**src/rtl/pipeline_hazard_ctrl_if.sv**
```systemverilog
// Hazard-controller bundle: decoded ID/EX fields in, pipeline register controls out.
interface pipeline_hazard_ctrl_if #(
    parameter int PERF_W = 16
);
    logic [4:0]        id_rs;
    logic [4:0]        id_rt;
    logic              id_uses_rt;
    logic              ex_mem_read;
    logic [4:0]        ex_rt;
    logic              ex_is_muldiv;
    logic              ex_branch_taken;
    logic              pc_write;
    logic              if_id_write;
    logic              if_id_flush;
    logic              id_ex_write;
    logic              id_ex_flush;
    logic              ex_mem_flush;
    logic              busy;
    logic [PERF_W-1:0] stall_count;

    // Pipeline side: supplies decoded fields, consumes the controls
    modport master (
        output id_rs, id_rt, id_uses_rt, ex_mem_read, ex_rt, ex_is_muldiv, ex_branch_taken,
        input  pc_write, if_id_write, if_id_flush, id_ex_write, id_ex_flush, ex_mem_flush,
               busy, stall_count
    );

    // Controller side
    modport slave (
        input  id_rs, id_rt, id_uses_rt, ex_mem_read, ex_rt, ex_is_muldiv, ex_branch_taken,
        output pc_write, if_id_write, if_id_flush, id_ex_write, id_ex_flush, ex_mem_flush,
               busy, stall_count
    );
endinterface

```
**src/rtl/pipeline_hazard_ctrl.sv**
```systemverilog
// Hazard/stall controller for the 5-stage MIPS pipeline: load-use bubbles,
// taken-branch flushes and multi-cycle mult/div front-end freeze.
module pipeline_hazard_ctrl #(
    parameter int MULDIV_LAT = 4,
    parameter int CNT_W      = 3,
    parameter int PERF_W     = 16
) (
    input logic                  clk,
    input logic                  rst,
    pipeline_hazard_ctrl_if.slave hz
);
    typedef enum logic {RUN, MULDIV} state_t;

    localparam bit              MD_EN      = (MULDIV_LAT >= 2);
    localparam int              CNT_INIT_I = MD_EN ? (MULDIV_LAT - 2) : 0;
    localparam logic [CNT_W-1:0] CNT_INIT  = CNT_INIT_I[CNT_W-1:0];

    state_t            state_q, state_d;
    logic [CNT_W-1:0]  cnt_q, cnt_d;
    logic [PERF_W-1:0] stall_q;

    logic lu;
    logic pc_write_c, if_id_write_c, if_id_flush_c;
    logic id_ex_write_c, id_ex_flush_c, ex_mem_flush_c, busy_c;

    // Load-use hazard: EX load targets a non-$0 register read by the ID instruction
    always_comb begin
        lu = hz.ex_mem_read && (hz.ex_rt != 5'd0) &&
             ((hz.ex_rt == hz.id_rs) || (hz.id_uses_rt && (hz.ex_rt == hz.id_rt)));
    end

    // Next-state and control outputs; reset forces every control low without a clock
    always_comb begin
        state_d        = state_q;
        cnt_d          = cnt_q;
        pc_write_c     = 1'b1;
        if_id_write_c  = 1'b1;
        id_ex_write_c  = 1'b1;
        if_id_flush_c  = 1'b0;
        id_ex_flush_c  = 1'b0;
        ex_mem_flush_c = 1'b0;
        busy_c         = 1'b0;
        if (rst) begin
            pc_write_c    = 1'b0;
            if_id_write_c = 1'b0;
            id_ex_write_c = 1'b0;
        end else begin
            unique case (state_q)
                RUN: begin
                    if (MD_EN && hz.ex_is_muldiv) begin
                        pc_write_c     = 1'b0;
                        if_id_write_c  = 1'b0;
                        id_ex_write_c  = 1'b0;
                        ex_mem_flush_c = 1'b1;
                        busy_c         = 1'b1;
                        state_d        = MULDIV;
                        cnt_d          = CNT_INIT;
                    end else if (hz.ex_branch_taken) begin
                        if_id_flush_c = 1'b1;
                        id_ex_flush_c = 1'b1;
                    end else if (lu) begin
                        pc_write_c    = 1'b0;
                        if_id_write_c = 1'b0;
                        id_ex_flush_c = 1'b1;
                    end
                end
                MULDIV: begin
                    if (cnt_q != '0) begin
                        pc_write_c     = 1'b0;
                        if_id_write_c  = 1'b0;
                        id_ex_write_c  = 1'b0;
                        ex_mem_flush_c = 1'b1;
                        busy_c         = 1'b1;
                        cnt_d          = cnt_q - CNT_W'(1);
                    end else begin
                        state_d = RUN;
                    end
                end
                default: state_d = RUN;
            endcase
        end
    end

    // State and mult/div countdown registers
    always_ff @(posedge clk or posedge rst) begin
        if (rst) begin
            state_q <= RUN;
            cnt_q   <= '0;
        end else begin
            state_q <= state_d;
            cnt_q   <= cnt_d;
        end
    end

    // Saturating count of cycles in which the PC was held
    always_ff @(posedge clk or posedge rst) begin
        if (rst) begin
            stall_q <= '0;
        end else if (!pc_write_c && (stall_q != '1)) begin
            stall_q <= stall_q + PERF_W'(1);
        end
    end

    assign hz.pc_write     = pc_write_c;
    assign hz.if_id_write  = if_id_write_c;
    assign hz.if_id_flush  = if_id_flush_c;
    assign hz.id_ex_write  = id_ex_write_c;
    assign hz.id_ex_flush  = id_ex_flush_c;
    assign hz.ex_mem_flush = ex_mem_flush_c;
    assign hz.busy         = busy_c;
    assign hz.stall_count  = stall_q;
endmodule

```
**src/flat_wrapper.sv**
```systemverilog
// flat-port wrapper written by rule: the top's interface ports become plain ports
module pipeline_hazard_ctrl_flat 
#(
    parameter int MULDIV_LAT = 4,
    parameter int CNT_W      = 3,
    parameter int PERF_W     = 16
)
  (clk, rst, hz_id_rs, hz_id_rt, hz_id_uses_rt, hz_ex_mem_read, hz_ex_rt, hz_ex_is_muldiv, hz_ex_branch_taken, hz_pc_write, hz_if_id_write, hz_if_id_flush, hz_id_ex_write, hz_id_ex_flush, hz_ex_mem_flush, hz_busy, hz_stall_count);
  pipeline_hazard_ctrl_if #(.PERF_W(PERF_W)) hz_i ();
  input logic clk;
  input logic rst;
  input wire logic [$bits(hz_i.id_rs)-1:0] hz_id_rs;
  input wire logic [$bits(hz_i.id_rt)-1:0] hz_id_rt;
  input wire logic [$bits(hz_i.id_uses_rt)-1:0] hz_id_uses_rt;
  input wire logic [$bits(hz_i.ex_mem_read)-1:0] hz_ex_mem_read;
  input wire logic [$bits(hz_i.ex_rt)-1:0] hz_ex_rt;
  input wire logic [$bits(hz_i.ex_is_muldiv)-1:0] hz_ex_is_muldiv;
  input wire logic [$bits(hz_i.ex_branch_taken)-1:0] hz_ex_branch_taken;
  output wire logic [$bits(hz_i.pc_write)-1:0] hz_pc_write;
  output wire logic [$bits(hz_i.if_id_write)-1:0] hz_if_id_write;
  output wire logic [$bits(hz_i.if_id_flush)-1:0] hz_if_id_flush;
  output wire logic [$bits(hz_i.id_ex_write)-1:0] hz_id_ex_write;
  output wire logic [$bits(hz_i.id_ex_flush)-1:0] hz_id_ex_flush;
  output wire logic [$bits(hz_i.ex_mem_flush)-1:0] hz_ex_mem_flush;
  output wire logic [$bits(hz_i.busy)-1:0] hz_busy;
  output wire logic [$bits(hz_i.stall_count)-1:0] hz_stall_count;
  assign hz_i.id_rs = hz_id_rs;
  assign hz_i.id_rt = hz_id_rt;
  assign hz_i.id_uses_rt = hz_id_uses_rt;
  assign hz_i.ex_mem_read = hz_ex_mem_read;
  assign hz_i.ex_rt = hz_ex_rt;
  assign hz_i.ex_is_muldiv = hz_ex_is_muldiv;
  assign hz_i.ex_branch_taken = hz_ex_branch_taken;
  assign hz_pc_write = hz_i.pc_write;
  assign hz_if_id_write = hz_i.if_id_write;
  assign hz_if_id_flush = hz_i.if_id_flush;
  assign hz_id_ex_write = hz_i.id_ex_write;
  assign hz_id_ex_flush = hz_i.id_ex_flush;
  assign hz_ex_mem_flush = hz_i.ex_mem_flush;
  assign hz_busy = hz_i.busy;
  assign hz_stall_count = hz_i.stall_count;
  pipeline_hazard_ctrl #(.MULDIV_LAT(MULDIV_LAT), .CNT_W(CNT_W), .PERF_W(PERF_W)) u_core (.clk(clk), .rst(rst), .hz(hz_i));
endmodule
```
**config.mk**
```make
export PLATFORM = ihp-sg13g2
export DESIGN_NAME = pipeline_hazard_ctrl_flat
export DESIGN_NICKNAME = d
export VERILOG_FILES = /design/src/rtl/pipeline_hazard_ctrl_if.sv /design/src/rtl/pipeline_hazard_ctrl.sv /design/src/flat_wrapper.sv
export SDC_FILE = /design/constraint.sdc
export NUM_CORES = 1
export LEC_CHECK = 0
export BUFFER_PORTS_ARGS = -buffer_cell sg13g2_buf_2
export CAP_MARGIN = 40
export CORE_UTILIZATION = 25
export CTS_CLUSTER_SIZE = 5
export DETAILED_ROUTE_END_ITERATION = 10
export PLACE_DENSITY = 0.47
export SLEW_MARGIN = 15
export SYNTH_ARGS = -nofsm -noshare
export SYNTH_HDL_FRONTEND = slang
export SYNTH_SLANG_ARGS = --single-unit
```
**constraint.sdc**
```tcl
create_clock -name clk -period 1.8 [get_ports clk]
set_input_delay 0.18 -clock clk [delete_from_list [all_inputs] [get_ports clk]]
set_output_delay 0.18 -clock clk [all_outputs]
set_load 0.02 [all_outputs]
```
**ihp-sg13g2_excerpts/config.mk**
```make
# Some lines of ihp-sg13g2/config.mk
# The design's config.mk overrides what is set with ?=.
export DONT_USE_CELLS += \
sg13g2_lgcp_1 \
sg13g2_sighold \
sg13g2_slgcp_1 \
sg13g2_dfrbp_2
export IO_PLACER_V ?= Metal2
export IO_PLACER_H ?= Metal3
export MIN_ROUTING_LAYER    ?= Metal2
export MAX_ROUTING_LAYER    ?= Metal5
```
**ihp-sg13g2_excerpts/tech.lef**
```lef
# Some lines of ihp-sg13g2/lef/sg13g2_tech.lef
LAYER Metal1
  TYPE ROUTING ;
  DIRECTION HORIZONTAL ;
  PITCH 0.42 ;
  WIDTH 0.16 ;
END Metal1
LAYER Metal2
  TYPE ROUTING ;
  DIRECTION VERTICAL ;
  PITCH 0.48 ;
  WIDTH 0.20 ;
END Metal2
LAYER Metal3
  TYPE ROUTING ;
  DIRECTION HORIZONTAL ;
  PITCH 0.42 ;
  WIDTH 0.20 ;
END Metal3
LAYER Metal4
  TYPE ROUTING ;
  DIRECTION VERTICAL ;
  PITCH 0.48 ;
  WIDTH 0.20 ;
END Metal4
LAYER Metal5
  TYPE ROUTING ;
  DIRECTION HORIZONTAL ;
  PITCH 0.42 ;
  WIDTH 0.20 ;
END Metal5
# Some lines of ihp-sg13g2/lef/sg13g2_stdcell.lef
SITE CoreSite
  CLASS CORE ;
  SIZE 0.48 BY 3.78 ;
END CoreSite
```
**ihp-sg13g2_excerpts/setRC.tcl**
```tcl
# Some lines of ihp-sg13g2/setRC.tcl
# kohm/um and pF/um, for estimates until the routed wires are extracted.
set_layer_rc -layer Metal2 -resistance 2.53519E-03 -capacitance 1.69121E-04
set_layer_rc -layer Metal3 -resistance 1.54329E-03 -capacitance 1.82832E-04
set_layer_rc -layer Metal4 -resistance 6.31424E-04 -capacitance 1.66454E-04
set_layer_rc -layer Metal5 -resistance 6.84051E-04 -capacitance 8.57431E-05
set_wire_rc -signal -resistance 2.07259E-03 -capacitance 1.73072E-04
set_wire_rc -clock -resistance 2.48603E-03 -capacitance 1.44812E-04
```
**ihp-sg13g2_excerpts/cells.lib**
```liberty
/* Parts of the Liberty data used for synthesis and timing (excerpt, values as in the source). It
   holds, for a selection of cell families, the type with the most instances after synthesis of run
   1. It also covers part of the worst setup path after synthesis of run 1. Delay tables are given
   for some arcs of that path. The other tables are samples, cut to their first index points. Other
   cells, attributes and tables are omitted. */
/* ihp-sg13g2/lib/sg13g2_stdcell_typ_1p20V_25C.lib */
library (sg13g2_stdcell_typ_1p20V_25C) {
  delay_model : table_lookup;
  capacitive_load_unit (1,pf);
  leakage_power_unit : "1pW";
  time_unit : "1ns";
  voltage_unit : "1V";
  input_threshold_pct_fall : 50;
  input_threshold_pct_rise : 50;
  nom_temperature : 25;
  nom_voltage : 1.2;
  output_threshold_pct_fall : 50;
  output_threshold_pct_rise : 50;
  slew_lower_threshold_pct_fall : 20;
  slew_lower_threshold_pct_rise : 20;
  slew_upper_threshold_pct_fall : 80;
  slew_upper_threshold_pct_rise : 80;
  operating_conditions (sg13g2_stdcell_typ_1p20V_25C) {
    process : 1;
    temperature : 25;
    voltage : 1.2;
  }
  lu_table_template (TIMING_DELAY_7x7ds1) {
    variable_1 : input_net_transition;
    variable_2 : total_output_net_capacitance;
  }
  power_lut_template (passive_POWER_7x1ds1) {
    variable_1 : input_transition_time;
  }
  cell (sg13g2_and3_2) {
    area : 12.7008;
    pin (X) {
      direction : "output";
      function : "(A*B*C)";
      max_capacitance : 0.6;
      timing () {
        related_pin : "B";
        timing_sense : positive_unate;
        timing_type : combinational;
        cell_rise (TIMING_DELAY_7x7ds1) {
          index_1 ("0.0186, 0.0966, 0.174, 0.3294, 0.6408, 1.263, 2.5074");
          index_2 ("0.001, 0.0468, 0.078, 0.1296, 0.216, 0.36, 0.6");
          values ( \
            "0.121094, 0.210044, 0.255274, 0.32805, 0.448608, 0.648675, 0.982184", \
            "0.153584, 0.242931, 0.288392, 0.361214, 0.481827, 0.681967, 1.01656", \
            "0.179479, 0.270298, 0.315952, 0.388795, 0.509439, 0.709676, 1.04321", \
            "0.220003, 0.314374, 0.360346, 0.433504, 0.554166, 0.754666, 1.08818", \
            "0.280307, 0.381701, 0.428512, 0.500585, 0.62096, 0.820976, 1.15489", \
            "0.364509, 0.480918, 0.528895, 0.600924, 0.720674, 0.920686, 1.25366", \
            "0.480071, 0.618376, 0.672422, 0.747682, 0.869313, 1.06818, 1.39952" \
          );
        }
      }
    }
    pin (A) {
      direction : "input";
      capacitance : 0.00255446;
    }
    pin (B) {
      direction : "input";
      capacitance : 0.00252396;
    }
    pin (C) {
      direction : "input";
      capacitance : 0.00252784;
    }
  }
  cell (sg13g2_buf_8) {
    area : 23.5872;
    pin (X) {
      direction : "output";
      function : "A";
      max_capacitance : 2.4;
      timing () {
        related_pin : "A";
        timing_sense : positive_unate;
        timing_type : combinational;
        cell_rise (TIMING_DELAY_7x7ds1) {
          index_1 ("0.0186, 0.0966, 0.174, 0.3294, 0.6408, 1.263, 2.5074");
          index_2 ("0.001, 0.1872, 0.312, 0.5184, 0.864, 1.44, 2.4");
          values ( \
            "0.0558704, 0.128711, 0.172578, 0.244419, 0.365035, 0.565099, 0.898737", \
            "0.0936785, 0.167695, 0.211413, 0.283443, 0.403843, 0.604508, 0.938082", \
            "0.118276, 0.194256, 0.23788, 0.309986, 0.430223, 0.630608, 0.964049", \
            "0.153844, 0.234287, 0.277558, 0.348997, 0.468887, 0.668695, 1.00243", \
            "0.202884, 0.292883, 0.335451, 0.406911, 0.526009, 0.725633, 1.05896", \
            "0.269509, 0.377137, 0.419155, 0.489546, 0.608051, 0.806617, 1.13888", \
            "0.359444, 0.487487, 0.536873, 0.606497, 0.725066, 0.923544, 1.25452" \
          );
        }
      }
    }
    pin (A) {
      direction : "input";
      capacitance : 0.00856578;
    }
  }
  cell (sg13g2_dfrbpq_1) {
    area : 48.9888;
    cell_leakage_power : 510.516;
    pin (Q) {
      direction : "output";
      function : "IQ";
      max_capacitance : 0.3;
    }
    pin (CLK) {
      direction : "input";
      capacitance : 0.00276968;
      internal_power () {
        rise_power (passive_POWER_7x1ds1) {
          index_1 ("0.0186, 0.0966, 0.174");
          values ( \
            "0.0110468, 0.0106605, 0.0106869" \
          );
        }
      }
    }
    pin (D) {
      direction : "input";
      capacitance : 0.00141962;
    }
    pin (RESET_B) {
      direction : "input";
      capacitance : 0.00508666;
    }
    ff (IQ,IQN) {
      clear : "RESET_B'";
      clocked_on : "CLK";
      next_state : "D";
    }
  }
  cell (sg13g2_nand4_1) {
    area : 10.8864;
    cell_leakage_power : 91.5718;
    pin (Y) {
      direction : "output";
      function : "!(A*B*C*D)";
      max_capacitance : 0.3;
    }
    pin (A) {
      direction : "input";
      capacitance : 0.00287103;
    }
    pin (B) {
      direction : "input";
      capacitance : 0.00301034;
    }
    pin (C) {
      direction : "input";
      capacitance : 0.00302907;
    }
    pin (D) {
      direction : "input";
      capacitance : 0.00299934;
    }
  }
  cell (sg13g2_xnor2_1) {
    area : 14.5152;
    cell_leakage_power : 194.767;
    pin (Y) {
      direction : "output";
      function : "!(A^B)";
      max_capacitance : 0.3;
    }
    pin (A) {
      direction : "input";
      capacitance : 0.00562179;
    }
    pin (B) {
      direction : "input";
      capacitance : 0.00508831;
    }
  }
}
```
# ---- Use of the excerpt's cells after synthesis of run 1
# lib_cell n area_um2
set synth_cells_by_type {}
lappend synth_cells_by_type {dfrbpq_1 20 979.8}
lappend synth_cells_by_type {xnor2_1 14 203.2}
lappend synth_cells_by_type {nand4_1 9 98.0}
lappend synth_cells_by_type {buf_8 2 47.2}
lappend synth_cells_by_type {and3_2 1 12.7}
lappend synth_cells_by_type {{other types (20)} 69 711.2}
lappend synth_cells_by_type {{all cells} 115 2052.0}

# ---- Cell delays on the worst setup path before layout of run 1
# No wires, ideal clock.
dict set report synth_launch {
  kind {reg-to-reg}
  launch_clock_arrival_ns 0.0000
}
# lib_cell arc edge_in_out input_slew_ns load_pF arc_delay_ns
set synth_path_arcs {}
lappend synth_path_arcs {dfrbpq_1 CLK->Q rise->rise 0.0000 0.0340 0.2420}
lappend synth_path_arcs {and3_2 B->X rise->rise 0.1457 0.0086 0.1850}
lappend synth_path_arcs {and3_1 C->X rise->rise 0.0466 0.0087 0.1394}
lappend synth_path_arcs {buf_8 A->X rise->rise 0.0561 0.0214 0.0821}
lappend synth_path_arcs {and3_1 C->X rise->rise 0.0259 0.0087 0.1316}
lappend synth_path_arcs {buf_8 A->X rise->rise 0.0558 0.0182 0.0807}
lappend synth_path_arcs {nand4_1 C->Y rise->fall 0.0244 0.0122 0.1700}
lappend synth_path_arcs {buf_4 A->X fall->fall 0.1785 0.0287 0.1457}
lappend synth_path_arcs {nand4_1 D->Y fall->rise 0.0422 0.0051 0.0570}
lappend synth_path_arcs {xnor2_1 B->Y rise->rise 0.0539 0.0014 0.0839}
dict set report synth_path_end {
  t_arrival_ns 1.3174
  required_ns 1.6719
  path_slack_ns 0.3545
}

==> results by group, run 1 <==
STA
  • Final period utilization: 0.813
  • Post-layout min period: 1.46 ns
  • Worst Tran Pin Value: 0.278 ns
  • Clk_skew: 0.00454 ns
  • Unrepaired setup endpoints after global routing: no
  • Setup TNS: 0 ns
  • Slew margin rel.: 0.889
  • Final setup vio count: 0
  • Final Slew Violations: 0
  • Hold Vio Cnt, Final: 0
  • Maximum clock rate: 0.684 GHz
  • Max-fanout violation count: 0

Layout
  • Register Area: 980 sq um
  • Area Overhead vs Synth: 20.3%
  • Fillers: 520
  • Ratio of cells with drive above 1 in the final layout: 0.313
  • Nets: 186
  • Finished Layout Cells: 163
  • Multi-input gate area: 945 sq um
  • Utilization after layout: 0.315
  • # diodes: 0

Logic synthesis
  • XOR/XNOR share of the synthesized area: 0.163
  • Count leader, synth: dfrbpq_1
  • Area leader, netlist: dfrbpq_1
  • Main area contributors after synthesis: dfrbpq_1 48%, xnor2_1 9.9%, xor2_1 6.4%, nand4_1 4.8%, o21ai_1 3.5%
  • Mux contribution to synthesized area: 0.0177
  • Syn avg cell area: 17.8 sq um
  • Synth Register Bits: 20
  • Sequential area share after synthesis: 0.477
  • Cell area after synthesis: 2050 sq um
  • Synth top area share: 0.477
  • Synth warn: 1
  • Cells after Synth: 115
  • Syn nets: 136
  • Combinational family with the most area after synthesis: simple AND/OR/NAND/NOR gates
  • Synth Flop Type: dfrbpq_1
  • Synth cell count leaders: 20 x dfrbpq_1, 14 x xnor2_1, 9 x nand4_1, 9 x xor2_1, 8 x o21ai_1
  • Simple logic cell fraction of the synthesized area: 0.214
  • Yosys cell types: 25
  • Post-synthesis compound-gate area fraction: 0.0663

Global routing
  • Vias in the first global route: 1001
  • Largest net degree at the start of global routing: 9
  • Total GRT Usage: 0.0377
  • Initial antenna violation count: 0
  • First-pass GRT wire length: 6440 um
  • Total congestion overflow: 0

Floorplanning
  • # IOs: 44
  • Row Count: 23
  • Die area: 15800 sq um
  • Core area: 7850 sq um
  • Die extent in y: 126 um
  • DIE WIDTH: 126 um
  • Starting density of the core: 0.262
  • # Taps: 0

Run
  • Max-cap violations: 0

Setup path
  • CP required: 1.86 ns
  • Crit path max-delay cell type: dfrbpq_1
  • Setup crit start kind: flip-flop
  • Critical path arrival: 1.52 ns
  • CP top delay family: simple AND/OR/NAND/NOR gates
  • CP max stage delay: 0.23 ns
  • Worst Path Max Fanout: 7
  • Worst path bufs/invs: 1
  • Setup CP Type: reg2reg
  • Worst Setup End Kind: flip-flop
  • Crit path cell chain: and3_2 > and3_1 > and3_1 > nand4_1 > buf_1 > nand4_1 > xnor2_1

CTS
  • Setup Buffers After CTS: 0
  • Root Driver: buf_4
  • Clock Pin Slew Worst Setup and Hold Paths: 0.04 ns
  • Num CTS Buffers: 5
  • Clock tree from TritonCTS: built
  • Total clock sinks: 20
  • Hold buffers post-CTS: 0
  • CTS H-Tree Depth: 2
  • Worst skew pair latency: 0.19 ns
  • Post-CTS Resized: 0
  • Clk buf depth: 2

Pwr
  • PD cells: 557 nW/um^2
  • Peak VDD IR: 2200 uV
  • Pleak: 349 nW

Route
  • Average wire per cell in the routed design: 24.8 um
  • ANT nets after route: 0
  • First drt pass iteration count: 4
  • Residual DRC count: 0
  • Avg Vias per Cell: 5.77
  • WL final: 4040 um
  • First DRT Iteration DRCs: 40
  • Vias: 941

Placed design
  • RD Place Congestion: 0.567
  • Port Buf Inserts: 43
  • Inst Count DP: 158
  • DPL Wire Length: 3310 um

Outcome
  • Status: completed

Worst hold path
  • Hold Crit Class: in2reg
[layout by cell type (no fill, tap or decap), types with 6 or more instances in the layout]
cell type,count
dfrbpq_1,20
xnor2_1,14
o21ai_1,8
xor2_1,9
and2_1,7
buf_4,6
buf_2,44
nand2_1,6
nand4_1,9
nand3_1,6
[layer usage]
metal   vias to the layer above  wire, um  track usage
Metal1                      514         -            -
Metal2                      409      1970       0.0860
Metal3                       18      1970       0.0658
Metal4                        0        99      0.00151
Metal5                        -         0            0
[registers in the layout (all words and copies together) (netlist names)]
name / flops
u_core.hz.stall_count: 16
u_core.cnt_q: 3
u_core.state_q: 1
[worst paths after layout]
path	startpoint	endpoint	slack, ns	depth (start not counted)
worst max register to register	u_core.hz.stall_count[0]	u_core.hz.stall_count[2]	0.34	7
min in group asynchronous	rst	u_core.state_q	0.48	3
worst max-delay path	u_core.hz.stall_count[0]	u_core.hz.stall_count[2]	0.34	7
worst min register to register	u_core.cnt_q[2]	u_core.cnt_q[2]	0.27	2
max in group asynchronous	rst	u_core.hz.stall_count[14]	1.04	4
worst min-delay path	rst	u_core.state_q	0.22	2
[metrics by stage]
| stage | instance area [sq um] | hold slack, ns | worst slack [ns] | power, mW |
|---|---|---|---|---|
| after CTS | 2470 | 0.210 | 0.320 | 1.39 |
| after global placement | 2400 | 0.259 | 0.319 | 1.19 |
| after floorplan | 2050 | 0.246 | 0.354 | 1.05 |
| after detailed placement | 2400 | 0.259 | 0.284 | 1.20 |
| after global routing | 2470 | 0.215 | 0.201 | 1.46 |
| final | 2470 | 0.215 | 0.337 | 1.38 |
[kinds of logic (layout without fill, tap and decap cells)]
| logic type | count (synthesis) | after routing |
|---|---|---|
| buffers and inverters | 11 | 59 |
| AOI/OAI and AO/OA | 14 | 14 |
| and+or+nand+nor | 45 | 45 |
| DFF | 20 | 20 |
| xor gates and xnor gates | 23 | 23 |
| muxes | 2 | 2 |
[final cells by class]
class                      count  share of cell area
sequential                    20               0.397
inverter                       4             0.00882
multi-input combinational     84               0.383
timing repair buffer          50               0.182
clock buffer                   5              0.0294
[where the power goes]
part	total, mW	internal, mW	switching, mW
Combinational	0.343	0.157	0.186
Clock	0.197	0.102	0.0948
Sequential	0.836	0.756	0.0793
Total	1.38	1.01	0.360
Note: power is estimated with default switching activity, not from simulation.
==> run 2, diff against run 1 <==
==> constraint.sdc (replaced) <==
create_clock -name clk -period 1.5 [get_ports clk]
set_input_delay 0.15 -clock clk [delete_from_list [all_inputs] [get_ports clk]]
set_output_delay 0.15 -clock clk [all_outputs]
set_load 0.02 [all_outputs]
==> run 2 against run 1 <==
Compared with the run above: routed wire length shrank 0.37%; hold slack got worse by 0.017 ns; critical path depth did not move; highest routed layer is now Metal3; critical path type unchanged.
==> results by group, run 2 (same netlist as run 1, synthesis figures left out) <==
STA
  • Hold Worst Slack: 0.198 ns
  • Max-fanout violation count: 0
  • Post-layout min period: 1.34 ns
  • Slew margin rel.: 0.912
  • Hold Vio Cnt, Final: 0
  • Final period utilization: 0.891
  • Clk_skew: 0.00309 ns
  • Final setup vio count: 0
  • Setup TNS: 0 ns
  • Final Slew Violations: 0
  • Unrepaired setup endpoints after global routing: no
  • Worst Tran Pin Value: 0.221 ns
  • Maximum clock rate: 0.748 GHz

CTS
  • Root Driver: buf_4
  • Clk buf depth: 2
  • Clock Pin Slew Worst Setup and Hold Paths: 0.04 ns
  • CTS H-Tree Depth: 2
  • Num CTS Buffers: 5
  • Clock tree from TritonCTS: built
  • Worst skew pair latency: 0.19 ns
  • Total clock sinks: 20

Global routing
  • First-pass GRT wire length: 6470 um
  • Initial antenna violation count: 0
  • Largest net degree at the start of global routing: 9
  • Total GRT Usage: 0.0374
  • Total congestion overflow: 0
  • Vias in the first global route: 1022

Placed design
  • DPL Wire Length: 3350 um
  • DP Area: 2410 sq um
  • Inst Count DP: 160
  • Port Buf Inserts: 43
  • RD Place Congestion: 0.560

Setup path
  • Worst Setup End Kind: flip-flop
  • Setup crit start kind: flip-flop
  • Critical Path Stages: 7
  • Critical path arrival: 1.39 ns
  • CP Launch Point: u_core.hz.stall_count[0]
  • Crit path cell chain: and3_2 > and3_1 > and3_1 > nand4_1 > buf_4 > nand4_1 > xnor2_1
  • Setup CP Type: reg2reg
  • CP max stage delay: 0.22 ns
  • CP required: 1.56 ns
  • Worst Path Max Fanout: 8
  • Worst path bufs/invs: 1
  • Worst reg2reg path depth: 7
  • CP top delay family: simple AND/OR/NAND/NOR gates
  • Worst r2r src: u_core.hz.stall_count[0]
  • Crit path max-delay cell type: dfrbpq_1

Route
  • First drt pass iteration count: 4
  • WL final: 4030 um
  • Average wire per cell in the routed design: 24.1 um
  • Avg Vias per Cell: 5.41
  • First DRT Iteration DRCs: 27
  • Vias: 904
  • ANT nets after route: 0
  • Residual DRC count: 0

Worst hold path
  • Hold Crit Class: in2reg
  • Hold path depth: 2
  • Hold Crit Start: rst

Floorplanning
  • Die extent in y: 126 um
  • Die area: 15800 sq um
  • Row Count: 23
  • Core area: 7850 sq um
  • # IOs: 44
  • # Taps: 0
  • DIE WIDTH: 126 um
  • Starting density of the core: 0.262

Outcome
  • Status: completed

Layout
  • Area Overhead vs Synth: 21.8%
  • Final standard cell area without fillers: 2500 sq um
  • Most common cell after layout, fill and taps aside: buf_2
  • Utilization after layout: 0.319
  • Max reg flops: 16
  • # diodes: 0
  • Fillers: 544
  • Ratio of cells with drive above 1 in the final layout: 0.311
  • Finished Layout Cells: 167
  • Nets: 190
  • Highest-count cells in the layout ignoring fill and taps: 44 x buf_2, 19 x dfrbpq_1, 14 x xnor2_1

Pwr
  • PD cells: 661 nW/um^2
  • Net Sw Power: 0.428 mW
  • Pleak: 341 nW
  • P_int: 1.22 mW
  • Switch share: 0.259
  • Sequential share of power: 0.603
  • Clock Power Share: 0.140
  • Comb pwr share: 0.256
  • Peak VDD IR: 3630 uV

Run
  • Max-cap violations: 0
[run 2: cell types whose count changed in the layout (fill, tap and decap cells not counted)]
cell,change
buf_1,+4
dfrbpq_1,-1
dfrbpq_2,+1
[run 2: layer usage]
layer   global-route usage  wire length (um)  share of wire
Metal2              0.0863              2110           0.52
Metal3              0.0656              1910           0.48
Metal5                   0                 0              0
Metal4                   0                 0              0
[run 2: power groups by stage]
stage | logic (mW) | registers, mW | clock network [mW]
final | 0.424 | 0.997 | 0.232
after global routing | 0.472 | 1.01 | 0.260
after CTS | 0.426 | 0.996 | 0.240
after detailed placement | 0.424 | 1.00 | 0
after global placement | 0.420 | 1.00 | 0
after floorplan | 0.222 | 1.04 | 0
[run 2: area by class of cell]
cell class              instances  area (sq um)  area share
inverters                       4          21.8     0.00871
multi-input cells              84           945       0.378
flip-flops and latches         20           982       0.393
clock buffers                   5          72.6      0.0290
repair buffers                 54           479       0.192
[run 2: stage by stage]
stage / power, mW / setup WS (ns)
after global placement: 1.42 / 0.101
after floorplan: 1.26 / 0.0545
final: 1.65 / 0.163
after detailed placement: 1.43 / 0.0773
after CTS: 1.66 / 0.0618
after global routing: 1.75 / 0.0211
[run 2: what timing repair did]
action	CTS	global route
setup buffers	0	2
gates resized for setup	0	2
endpoints found under the hold margin	0	0
hold buffers	0	0
endpoints found under the setup margin	0	2
[run 2: worst paths after layout]
path	end	slack (ns)
max in group asynchronous	u_core.hz.stall_count[13]	0.87
min	u_core.state_q	0.20
min in group asynchronous	u_core.state_q	0.34
min reg2reg	u_core.cnt_q[2]	0.27
max	u_core.hz.stall_count[6]	0.16
max reg2reg	u_core.hz.stall_count[6]	0.16
